===== config.mk =====
export PLATFORM = ihp-sg13g2
export DESIGN_NAME = sha3_arbiter
export DESIGN_NICKNAME = d
export VERILOG_FILES = /design/src/rtl/sha3_arb_pkg.sv /design/src/rtl/rr_arbiter.sv /design/src/rtl/sha3_arbiter.sv
export SDC_FILE = /design/constraint.sdc
export NUM_CORES = 1
export LEC_CHECK = 0
export ABC_AREA = 1
export BUFFER_PORTS_ARGS = -buffer_cell sg13g2_buf_4
export CAP_MARGIN = 10
export CORE_UTILIZATION = 36
export DETAILED_ROUTE_END_ITERATION = 7
export PLACE_DENSITY_LB_ADDON = 0.1
export SETUP_SLACK_MARGIN = 0.15
export SLEW_MARGIN = 20
export SYNTH_ARGS = -nofsm -noshare
export SYNTH_HDL_FRONTEND = slang
export SYNTH_SLANG_ARGS = --single-unit

===== constraint.sdc =====
create_clock -name clk -period 1.6 [get_ports clk]
set_input_delay 0.08 -clock clk [delete_from_list [all_inputs] [get_ports clk]]
set_output_delay 0.08 -clock clk [all_outputs]
set_load 0.02 [all_outputs]

===== src/rtl/sha3_arb_pkg.sv =====
// sha3_arb_pkg
// Shared types and constants for the SHA3 core arbiter.
//   arb_state_t : arbiter FSM state encoding
//   DIGEST_W    : width of the keccak digest returned to requesters
package sha3_arb_pkg;

   localparam int DIGEST_W = 512;

   typedef enum logic [2:0] {
      IDLE   = 3'd0,
      CLR    = 3'd1,
      LAUNCH = 3'd2,
      BUSY   = 3'd3,
      DONE   = 3'd4
   } arb_state_t;

endpackage


===== src/rtl/rr_arbiter.sv =====
// rr_arbiter
// Combinational round-robin pick: the first set request bit at or after
// index ptr, wrapping modulo NREQ.
//   req : request vector
//   ptr : index where the search starts
//   win : one-hot winner (all zero when req is zero)
module rr_arbiter #(
   parameter int NREQ = 2
) (
   input  logic [NREQ-1:0]         req,
   input  logic [$clog2(NREQ)-1:0] ptr,
   output logic [NREQ-1:0]         win
);

   // The request vector is laid out twice. Bits below ptr in the lower copy
   // are masked off, so the lowest surviving bit is the next requester in
   // round-robin order, and the upper copy supplies the wrap-around.
   logic [2*NREQ-1:0] dbl;
   logic [2*NREQ-1:0] masked;
   logic              found;

   assign dbl = {req, req};

   genvar gi;
   generate
      for (gi = 0; gi < 2*NREQ; gi++) begin : g_mask
         assign masked[gi] = dbl[gi] && (gi >= int'(ptr));
      end
   endgenerate

   always_comb begin
      win   = '0;
      found = 1'b0;
      for (int i = 0; i < 2*NREQ; i++) begin
         if (masked[i] && !found) begin
            win[i % NREQ] = 1'b1;
            found         = 1'b1;
         end
      end
   end

endmodule


===== src/rtl/sha3_arbiter.sv =====
// sha3_arbiter
// Shares one keccak core and its memory-read port between NREQ requesters.
// Each job: grant (round robin), clear the core, launch it, wait for the
// digest under a watchdog, then pulse done (or err on timeout).
//   clk, rst            : clock, synchronous active-high reset
//   req / gnt           : level request per requester / registered one-hot grant
//   done / err          : one-cycle completion / timeout pulse to the winner
//   digest              : last completed digest
//   req_addr / req_din  : memory read port toward the requesters
//   k_rst_b, k_in_ready : active-low clear and start pulse to the core
//   k_mem_addr/k_mem_din: core memory read port
//   k_out_usr/k_out_ready: core digest and completion flag
module sha3_arbiter
   import sha3_arb_pkg::*;
#(
   parameter int NREQ  = 2,
   parameter int WIDTH = 8,
   parameter int AW    = 8,
   parameter int TMO   = 4096
) (
   input  logic                  clk,
   input  logic                  rst,
   input  logic [NREQ-1:0]       req,
   output logic [NREQ-1:0]       gnt,
   output logic [NREQ-1:0]       done,
   output logic [NREQ-1:0]       err,
   output logic [DIGEST_W-1:0]   digest,
   output logic [AW-1:0]         req_addr,
   input  logic [NREQ*WIDTH-1:0] req_din,
   output logic                  k_rst_b,
   output logic                  k_in_ready,
   input  logic [AW-1:0]         k_mem_addr,
   output logic [WIDTH-1:0]      k_mem_din,
   input  logic [DIGEST_W-1:0]   k_out_usr,
   input  logic                  k_out_ready
);

   localparam int PW = $clog2(NREQ);
   localparam int CW = $clog2(TMO) + 1;
   localparam logic [CW-1:0] WD_LAST = CW'(TMO - 1);

   arb_state_t          state_reg;
   logic [PW-1:0]       ptr_reg;
   logic [NREQ-1:0]     gnt_reg;
   logic [DIGEST_W-1:0] digest_reg;
   logic [CW-1:0]       wd_reg;

   logic [NREQ-1:0]     win;
   logic [PW-1:0]       gnt_idx;
   logic [PW-1:0]       ptr_next;
   logic                timeout;

   rr_arbiter #(.NREQ(NREQ)) u_rr (
      .req (req),
      .ptr (ptr_reg),
      .win (win)
   );

   // Index of the current winner, recovered from the one-hot grant.
   always_comb begin
      gnt_idx = '0;
      for (int i = 0; i < NREQ; i++) begin
         if (gnt_reg[i]) gnt_idx = PW'(i);
      end
   end

   assign ptr_next = (gnt_idx == PW'(NREQ - 1)) ? '0 : gnt_idx + PW'(1);

   // Completion wins over timeout when both land in the same cycle.
   assign timeout = (state_reg == BUSY) && !k_out_ready && (wd_reg == WD_LAST);

   always_ff @(posedge clk) begin
      if (rst) begin
         state_reg  <= IDLE;
         ptr_reg    <= '0;
         gnt_reg    <= '0;
         digest_reg <= '0;
         wd_reg     <= '0;
      end else begin
         case (state_reg)
            IDLE: begin
               if (|req) begin
                  gnt_reg   <= win;
                  state_reg <= CLR;
               end
            end
            CLR: state_reg <= LAUNCH;
            LAUNCH: begin
               wd_reg    <= '0;
               state_reg <= BUSY;
            end
            BUSY: begin
               if (k_out_ready) begin
                  digest_reg <= k_out_usr;
                  state_reg  <= DONE;
               end else if (wd_reg == WD_LAST) begin
                  gnt_reg   <= '0;
                  ptr_reg   <= ptr_next;
                  state_reg <= IDLE;
               end else if (wd_reg != {CW{1'b1}}) begin
                  wd_reg <= wd_reg + 1'b1;
               end
            end
            DONE: begin
               gnt_reg   <= '0;
               ptr_reg   <= ptr_next;
               state_reg <= IDLE;
            end
            default: state_reg <= IDLE;
         endcase
      end
   end

   assign gnt        = gnt_reg;
   assign digest     = digest_reg;
   assign done       = (state_reg == DONE) ? gnt_reg : '0;
   assign err        = timeout ? gnt_reg : '0;
   assign k_in_ready = (state_reg == LAUNCH);
   // Core is held in reset both in CLR and for as long as rst is asserted.
   assign k_rst_b    = !rst && (state_reg != CLR);

   // Memory routing: each slice is gated by its grant bit, then OR-merged;
   // with a one-hot grant at most one slice is non-zero.
   logic [WIDTH-1:0] din_sel [NREQ];
   logic [WIDTH-1:0] din_or;

   genvar gi;
   generate
      for (gi = 0; gi < NREQ; gi++) begin : g_route
         assign din_sel[gi] = gnt_reg[gi] ? req_din[gi*WIDTH +: WIDTH] : '0;
      end
   endgenerate

   always_comb begin
      din_or = '0;
      for (int i = 0; i < NREQ; i++) din_or = din_or | din_sel[i];
   end

   assign k_mem_din = din_or;
   assign req_addr  = (|gnt_reg) ? k_mem_addr : '0;

endmodule


==> results.json, run 1 <==
{
  "io_pins": 1077,
  "required_ns": 1.82,
  "synth.distinct_cells": 27,
  "slew_headroom_pct": 82.8,
  "hold_viol": 0,
  "clock_path_buffers": 3,
  "start_util_pct": 36.5,
  "start_kind": "flop",
  "wl_per_cell_um": 29.8,
  "end_kind": "flop",
  "nNetsFinal": 5374,
  "viasPerCell": 5.08,
  "seq_area_frac_synth_pct": 63.6,
  "nWellTaps": 0,
  "synth_xor_area_share_pct": 0.0355,
  "cpMaxStageDelayCell": "dfrbpq_2",
  "dieArea_mm2": 0.138,
  "critPathKind": "reg -> reg",
  "post-place-ws_ns": -0.106,
  "grt_pass1_wl_um": 202000,
  "grt_pass1_vias": 24900,
  "htree_num_levels": 4,
  "dr.first_iter.drc_count": 1467,
  "fin_skew_ns": 0.00725,
  "grt_max_degree": 17,
  "vias": 24600,
  "syn_area_per_cell_um2": 16.9,
  "clk_pin_slew_ns": 0.02,
  "synth.area.mux_share_pct": 0,
  "dp_hpwl_um": 114000,
  "antenna_found_initial": 1,
  "placementRows": 88,
  "rsz0062_at_grt": "yes",
  "cts-root-buf": "buf_16",
  "setup_violations": 8,
  "fin_setup_tns_ns": -2.08,
  "synthTopCellsByArea": "dfrbpq_1, o21ai_1, a21oi_1",
  "maxCapViolations": 0,
  "report.final.slew_viol_count": 0,
  "cp_slowest_stage_delay_ns": 0.19,
  "cts.sinks": 531,
  "outcome": "complete, but fails checks",
  "antennaDiodeCount": 0,
  "synth_comb_area_leader": "compound AO/OA/AOI/OAI gates",
  "largest_reg_flops": 512,
  "metal4_length_um": 6380,
  "routabilityCongestion": 0.685,
  "clock_latency_ns": 0.34,
  "crit_path_max_fanout": 3,
  "irDropWorstVdd_uv": 13600,
  "finalCriticalPeriod_ns": 2.00,
  "synth.top_cell.area_share_pct": 63.6,
  "numCtsBuffers": 84,
  "drcViolationCount": 0,
  "crit_top_cell": "buf_1",
  "worst-path-buf-inv": 17,
  "grt_usage_pct": 13.1,
  "overflow": 0,
  "core_mm2": 0.112,
  "die_x_um": 372,
  "finalPower_mw": 36.4,
  "yosysWarningCount": 1,
  "drt-total-wl_um": 144000,
  "power.leakage_nw": 3070,
  "cts_tree": "built",
  "wl_metal3_um": 63200,
  "metal2_length_um": 74700,
  "fin_hold_ws_ns": 0.0894,
  "violations": "max-fanout violations, negative setup slack",
  "worstPathCellList": "nand2_2, nor3_2, nand3_1, buf_1, buf_1, buf_1, buf_1, buf_1, buf_1, buf_1, buf_1, buf_1, buf_1, buf_1, buf_1, buf_1, buf_1, buf_1, buf_1, buf_2, nor2_2, o21ai_1, nand2_1, nor2_1",
  "crit_family": "buffers and inverters",
  "die_h_um": 372,
  "ant_nets": 0,
  "arrival_ns": 2.22,
  "yosys.area_share.simple_pct": 2.04,
  "port_buffers": 1076,
  "dr.pass1.iters": 5,
  "area.growth.synth_to_final_pct": 84.1,
  "fin_crit_sh_pct": 125,
  "yosys_most_used_dff": "dfrbpq_1",
  "drv_fanout": 1,
  "worst_pin_slew_ns": 0.432,
  "fin_util_pct": 67.2,
  "synth_compound_area_share_pct": 23.5,
  "ys_ff_latch": 531,
  "yosys.area.top_type": "dfrbpq_1",
  "fmax_mhz": 501,
  "power_density_mw_per_mm2": 483,
  "synth_cells": 2419,
  "syn_area_mm2": 0.0409,
  "hold_path_class": "in -> reg",
  "drive_gt1_share_pct": 27.0,
  "setup_slack_ns": -0.396
}
cell families after synthesis:
family                    after synthesis
other                                   1
and+or+nand+nor                        99
DFF                                   531
xor gates and xnor gates                1
buffers and inverters                 730
AOI/OAI and AO/OA                    1057
cell usage after synthesis (2+ instances only):
master	n
a21oi_1	523
nor2b_1	10
dfrbpq_1	531
nand2_2	3
nand2b_1	4
buf_1	175
nand3_1	12
buf_8	2
nor3_2	2
inv_2	2
a21oi_2	3
o21ai_1	530
inv_1	543
nor3_1	5
nor2b_2	3
nor2_1	25
buf_2	6
nand2_1	31
power by group:
part           internal, mW  switching, mW  total, mW
registers              18.8          0.228       19.0
logic                  2.27           1.90       4.18
clock network          8.88           4.31       13.2
total                  29.9           6.44       36.4
placed cells by master (no fill, tap or decap), drive strengths merged:
cell type / netlist / layout
nor2b: 13 / 13
nand4: 1 / 1
nor4: 1 / 1
nor3: 7 / 7
and2: 1 / 1
inv: 545 / 545
nand2b: 4 / 4
xnor2: 1 / 1
nor2: 26 / 26
tiehi: 1 / 531
nand2: 34 / 34
nand3: 12 / 12
dlygate4sd3: 0 / 516
buf: 185 / 1565
o21ai: 530 / 530
a21oi: 526 / 526
dfrbpq: 531 / 531
a22oi: 1 / 1
worst paths after layout:
kind                            startpoint         to  slack [ns]  depth (start not counted)
worst min-delay path                req[0]     gnt[0]        0.09                          7
worst max-delay path             wd_reg[1]  wd_reg[6]       -0.40                         24
worst min register to register   wd_reg[7]  wd_reg[7]        0.29                          2
worst max register to register   wd_reg[1]  wd_reg[6]       -0.40                         24
per-layer routing:
metal   up-vias  GRT usage, %  part of all wire, %
Metal4        6         0.765                  4.4
Metal2    11400          32.2                   52
Metal1    12600             -                    -
Metal5        -             0                0.028
Metal3      653          20.7                   44
stage by stage:
stage	instances	area, um^2
2_1_floorplan	2949	44700
3_3_place_gp	4177	61700
3_5_place_dp	4186	61800
4_1_cts	4823	74900
5_1_grt	4845	75200
6_report	4845	75200
worst reg2reg max path, stage by stage, from the launching register on:
cell,delay [ns]
dfrbpq_2,0.19
nand2_2,0.06
nor3_2,0.09
nand3_1,0.14
buf_1,0.11
buf_1,0.08
buf_1,0.07
buf_1,0.06
buf_1,0.07
buf_1,0.07
buf_1,0.06
buf_1,0.07
buf_1,0.06
buf_1,0.07
buf_1,0.06
buf_1,0.06
buf_1,0.06
buf_1,0.07
buf_1,0.07
buf_1,0.06
buf_2,0.08
nor2_2,0.08
o21ai_1,0.08
nand2_1,0.04
nor2_1,0.03
final cells by class:
class	count	area, um^2
clock buffers	98	4450
fillers	5190	36700
inverters	545	2980
multi-input cells	1157	10500
flip-flops and latches	531	26000
tie cells	531	3850
repair buffers	1983	27400
timing repair:
| item | CTS | global route |
|---|---|---|
| endpoints found under the setup margin | 44 | 371 |
| setup buffers | 24 | 22 |
| gates resized for setup | 23 | 51 |
| gates cloned | 0 | 0 |
| pin swaps | 9 | 15 |
| hold buffers | 516 | 0 |
| endpoints found under the hold margin | 520 | 0 |
Note: power is estimated with default switching activity, not from simulation.
==> run 2, diff against run 1 <==
- CAP_MARGIN: 10 -> 30
- TNS_END_PERCENT: default -> 20
==> run 2 against run 1 <==
Net effect: global-route usage shrank 0.16 points; first-iteration DRC count shrank 9.3%; clock skew shrank 0.0010 ns; critical path type unchanged; final area shrank 0.11%; the flow still finishes with violations (max-fanout violations, negative setup slack).
==> results.json, run 2 (synthesis gave the netlist of run 1 again) <==
{
  "start_kind": "flop",
  "violations": "max-fanout violations, negative setup slack",
  "setup_slack_ns": -0.343,
  "fmax_mhz": 515,
  "power_density_mw_per_mm2": 484,
  "rrSetupSlack_ns": -0.34,
  "dieArea_mm2": 0.138,
  "report.final.slew_viol_count": 0,
  "numCtsBuffers": 84,
  "clk_pin_slew_ns": 0.03,
  "grt_pass1_vias": 24900,
  "hold_viol": 0,
  "drive_gt1_share_pct": 26.6,
  "vias": 24200,
  "end_kind": "flop",
  "dr.pass1.iters": 5,
  "largest_reg_flops": 512,
  "power.leakage_nw": 3080,
  "htree_num_levels": 4,
  "layout_common_cells": "buf_4, inv_1, tiehi",
  "routabilityCongestion": 0.674,
  "dr.first_iter.drc_count": 1331,
  "worst_pin_slew_ns": 0.374,
  "placed_cell_area_mm2": 0.0616,
  "viasPerCell": 5.00,
  "wl_per_cell_um": 29.3,
  "finalCriticalPeriod_ns": 1.94,
  "antenna_found_initial": 2,
  "rsz0062_at_grt": "yes",
  "cts_tree": "built",
  "slew_headroom_pct": 85.1,
  "nNetsFinal": 5374,
  "drcViolationCount": 0,
  "core_mm2": 0.112,
  "arrival_ns": 2.16,
  "dp_hpwl_um": 112000,
  "fin_skew_ns": 0.00624,
  "die_h_um": 372,
  "ant_nets": 0,
  "grt_pass1_wl_um": 200000,
  "grt_usage_pct": 13.0,
  "fin_crit_sh_pct": 121,
  "setup_violations": 12,
  "nWellTaps": 0,
  "area.growth.synth_to_final_pct": 83.9,
  "final_common_cell": "buf_4",
  "cts-root-buf": "buf_16",
  "overflow": 0,
  "required_ns": 1.81,
  "irDropWorstVdd_uv": 11800,
  "crit_path_max_fanout": 2,
  "port_buffers": 1076,
  "die_x_um": 372,
  "dpl.cell_count": 4168,
  "hold_path_class": "in -> reg",
  "clock_latency_ns": 0.34,
  "drt-total-wl_um": 142000,
  "start_util_pct": 36.5,
  "clock_path_buffers": 3,
  "fin_cells": 4845,
  "cts.sinks": 531,
  "placementRows": 88,
  "io_pins": 1077,
  "drv_fanout": 1,
  "design_area_mm2": 0.0752,
  "maxCapViolations": 0,
  "critPathKind": "reg -> reg",
  "grt_max_degree": 17,
  "outcome": "complete, but fails checks",
  "antennaDiodeCount": 0
}
## run 2: timing repair
action / CTS / global route
endpoints found under the setup margin: 94 / 428
resized for setup: 28 / 23
hold endpoints to repair: 520 / 0
setup buffers: 54 / 9
pin swaps: 21 / 18
hold buffers: 516 / 0
## run 2: layer usage
| layer | up-vias | track usage [%] | wire (um) | share of wire [%] |
|---|---|---|---|---|
| Metal1 | 12500 | - | - | - |
| Metal2 | 11100 | 31.6 | 73400 | 52 |
| Metal3 | 601 | 20.6 | 62900 | 44 |
| Metal4 | 10 | 0.704 | 5610 | 3.9 |
| Metal5 | - | 0.0248 | 167 | 0.12 |
## run 2: path summary, 6_finish.rpt
kind,from,to,cells after the start
max reg2reg,wd_reg[1],wd_reg[3],25
min reg2reg,wd_reg[7],wd_reg[7],2
max,wd_reg[1],wd_reg[3],25
min,req[0],state_reg[1],4
## run 2: per-stage QoR
step                TNS, ns  hold slack [ns]  util, %  setup slack [ns]  total power [mW]
finish                -2.79           0.0651     67.1            -0.343              36.3
CTS                   -1.92           0.0357     67.0            -0.244              36.4
global placement          0            0.244     55.1             0.135              22.3
detailed placement        0            0.245     55.1            0.0913              22.3
global route          -7.43           0.0240     67.1            -0.508              37.3
floorplan                 0            0.179        -             0.102              20.3
## run 2: worst max-delay path, stage by stage, from the launching register on
cell      delay [ns]
dfrbpq_2        0.19
nand2_2         0.07
buf_1           0.08
buf_1           0.06
buf_1           0.06
buf_1           0.06
buf_1           0.07
buf_1           0.07
buf_1           0.07
buf_1           0.06
buf_1           0.06
buf_1           0.06
buf_1           0.06
buf_1           0.06
buf_1           0.07
buf_2           0.08
buf_2           0.08
buf_1           0.06
buf_1           0.06
buf_1           0.07
buf_2           0.08
nor2_2          0.06
inv_2           0.04
a21oi_2         0.05
a22oi_1         0.09
nor2_2          0.06
## run 2: final cells by class
| class | count | area [um^2] |
|---|---|---|
| clock buffer | 98 | 4450 |
| fill | 5130 | 36800 |
| inverter | 545 | 2980 |
| multi-input combinational | 1157 | 10500 |
| sequential | 531 | 26000 |
| tie | 531 | 3850 |
| timing repair buffer | 1983 | 27300 |
## run 2: power breakdown
group / switching (mW) / internal, mW / total, mW
registers: 0.228 / 18.8 / 19.0
clock network: 4.31 / 8.88 / 13.2
logic: 1.88 / 2.28 / 4.15
==> run 3, diff against run 2 <==
--- a/constraint.sdc
+++ b/constraint.sdc
@@ -3,2 +3,2 @@
 set_output_delay 0.08 -clock clk [all_outputs]
-set_load 0.02 [all_outputs]
+set_load 0.01 [all_outputs]
==> run 3 against run 2 <==
Net effect: maximum frequency decreased by 2.9%; utilization increased by 0.39 points; global-route usage increased by 0.077 points; the flow still finishes with violations (max-fanout violations, negative setup slack); die area unchanged; combinational power decreased by 4%; non-clock buffer count decreased by 2; largest power group unchanged; sequential share of layout area decreased by 0.20 points.
==> results.json, run 3 (synthesis gave the netlist of run 1 again) <==
{
  "outcome": "complete, but fails checks",
  "violations": "max-fanout violations, negative setup slack",
  "vias": 24500,
  "grt_max_degree": 17,
  "fillers": 5122,
  "slew_headroom_pct": 86.4,
  "port_buffers": 1076,
  "antennaDiodeCount": 0,
  "cts-root-buf": "buf_16",
  "dieArea_mm2": 0.138,
  "fin_setup_tns_ns": -3.72,
  "grt_pass1_vias": 25000,
  "grt_usage_pct": 13.1,
  "cts_tree": "built",
  "crit_path_max_fanout": 2,
  "antenna_found_initial": 3,
  "fin_hold_ws_ns": 0.0822,
  "metal4_length_um": 5740,
  "finalCriticalPeriod_ns": 2.00,
  "die_x_um": 372,
  "fin_cells": 4843,
  "wl_metal3_um": 63500,
  "worst_pin_slew_ns": 0.340,
  "layout_common_cells": "buf_4, inv_1, tiehi",
  "setup_violations": 14,
  "crit_start": "wd_reg[3]",
  "power.leakage_nw": 3070,
  "arrival_ns": 2.21,
  "clk_pin_slew_ns": 0.03,
  "clock_latency_ns": 0.34,
  "placed_cell_area_mm2": 0.0618,
  "placementRows": 88,
  "drive_gt1_share_pct": 28.0,
  "htree_num_levels": 4,
  "multi_input_area_mm2": 0.0105,
  "grt_pass1_wl_um": 201000,
  "nNetsFinal": 5372,
  "final_common_cell": "buf_4",
  "required_ns": 1.81,
  "wl_per_cell_um": 29.6,
  "overflow": 0,
  "power_density_mw_per_mm2": 479,
  "die_h_um": 372,
  "area.growth.synth_to_final_pct": 84.9,
  "fin_skew_ns": 0.00811,
  "drv_fanout": 1,
  "min_from": "req[0]",
  "io_pins": 1077,
  "drcViolationCount": 0,
  "dr.pass1.iters": 5,
  "drt-total-wl_um": 143000,
  "routabilityCongestion": 0.677,
  "irDropWorstVdd_uv": 12500,
  "ant_nets": 0,
  "setup_slack_ns": -0.401,
  "fmax_mhz": 500,
  "start_kind": "flop",
  "core_mm2": 0.112,
  "numCtsBuffers": 84,
  "end_kind": "flop",
  "clock_path_buffers": 3,
  "dp_hpwl_um": 112000,
  "hold_path_class": "in -> reg",
  "reg2reg_from": "wd_reg[3]",
  "dpl.cell_count": 4169,
  "fin_crit_sh_pct": 125,
  "maxCapViolations": 0,
  "report.final.slew_viol_count": 0,
  "cts.sinks": 531,
  "start_util_pct": 36.5,
  "rsz0062_at_grt": "yes",
  "viasPerCell": 5.05,
  "critPathKind": "reg -> reg",
  "seq_area_mm2": 0.0260,
  "metal2_length_um": 73900,
  "design_area_mm2": 0.0756,
  "dr.first_iter.drc_count": 1470,
  "nWellTaps": 0,
  "hold_viol": 0,
  "largest_reg_flops": 512
}
[run 3: changes by cell type in the layout (fill, tap and decap cells not counted), moves of 3 or more]
cell	change
nor2_2	-3
nand2_1	-3
buf_4	+6
buf_1	-67
nand2_2	+3
inv_1	-3
nor2_1	+3
buf_2	+41
buf_8	+17
[run 3: repair_timing]
item,CTS,global route
endpoints found under the hold margin,520,0
hold buffers,516,0
pin swaps,12,19
endpoints found under the setup margin,114,307
resized for setup,25,97
setup buffers,47,13
[run 3: final timing paths]
path	end	slack (ns)	cells after the start
max	wd_reg[5]	-0.40	25
min	state_reg[1]	0.08	4
max reg2reg	wd_reg[5]	-0.40	25
min reg2reg	wd_reg[6]	0.29	2
[run 3: metrics by stage]
stage	power, mW	util [%]	worst slack [ns]
final	36.2	67.5	-0.401
after detailed placement	22.1	55.2	-0.0409
after global routing	37.1	67.5	-0.527
after global placement	22.1	55.2	0.138
after floorplan	20.1	-	0.102
after CTS	36.1	67.1	-0.216
[run 3: layout make-up]
class,count,area share (%)
multi-input cells,1157,13.9
inverters,545,3.96
repair buffers,1981,36.7
tie cells,531,5.10
flip-flops and latches,531,34.4
clock buffers,98,5.88
[run 3: where the power goes]
group	total, mW	internal (mW)	switching (mW)
Combinational	3.97	2.30	1.67
Clock	13.2	8.88	4.32
Sequential	19.0	18.8	0.234
[run 3: per-layer routing]
| layer | up-vias | part of all wire (%) | global-route usage, % |
|---|---|---|---|
| Metal1 | 12500 | - | - |
| Metal2 | 11300 | 52 | 31.5 |
| Metal3 | 654 | 44 | 20.9 |
| Metal4 | 12 | 4.0 | 0.792 |
| Metal5 | - | 0.057 | 0.00495 |
[run 3: critical path, stage by stage (launching register included)]
cell and delay, ns:
dfrbpq_1 0.19, inv_2 0.04, nor3_2 0.10, buf_1 0.09, buf_1 0.07, buf_1 0.07
buf_1 0.06, buf_1 0.06, buf_1 0.06, buf_1 0.06, buf_1 0.07, buf_1 0.07
buf_2 0.07, buf_2 0.08, buf_2 0.08, buf_2 0.07, buf_2 0.07, buf_1 0.06
buf_1 0.07, buf_1 0.07, buf_2 0.09, nand2_2 0.05, nand2b_1 0.04, nand3_1 0.07
nand2_1 0.05, nor2b_2 0.10
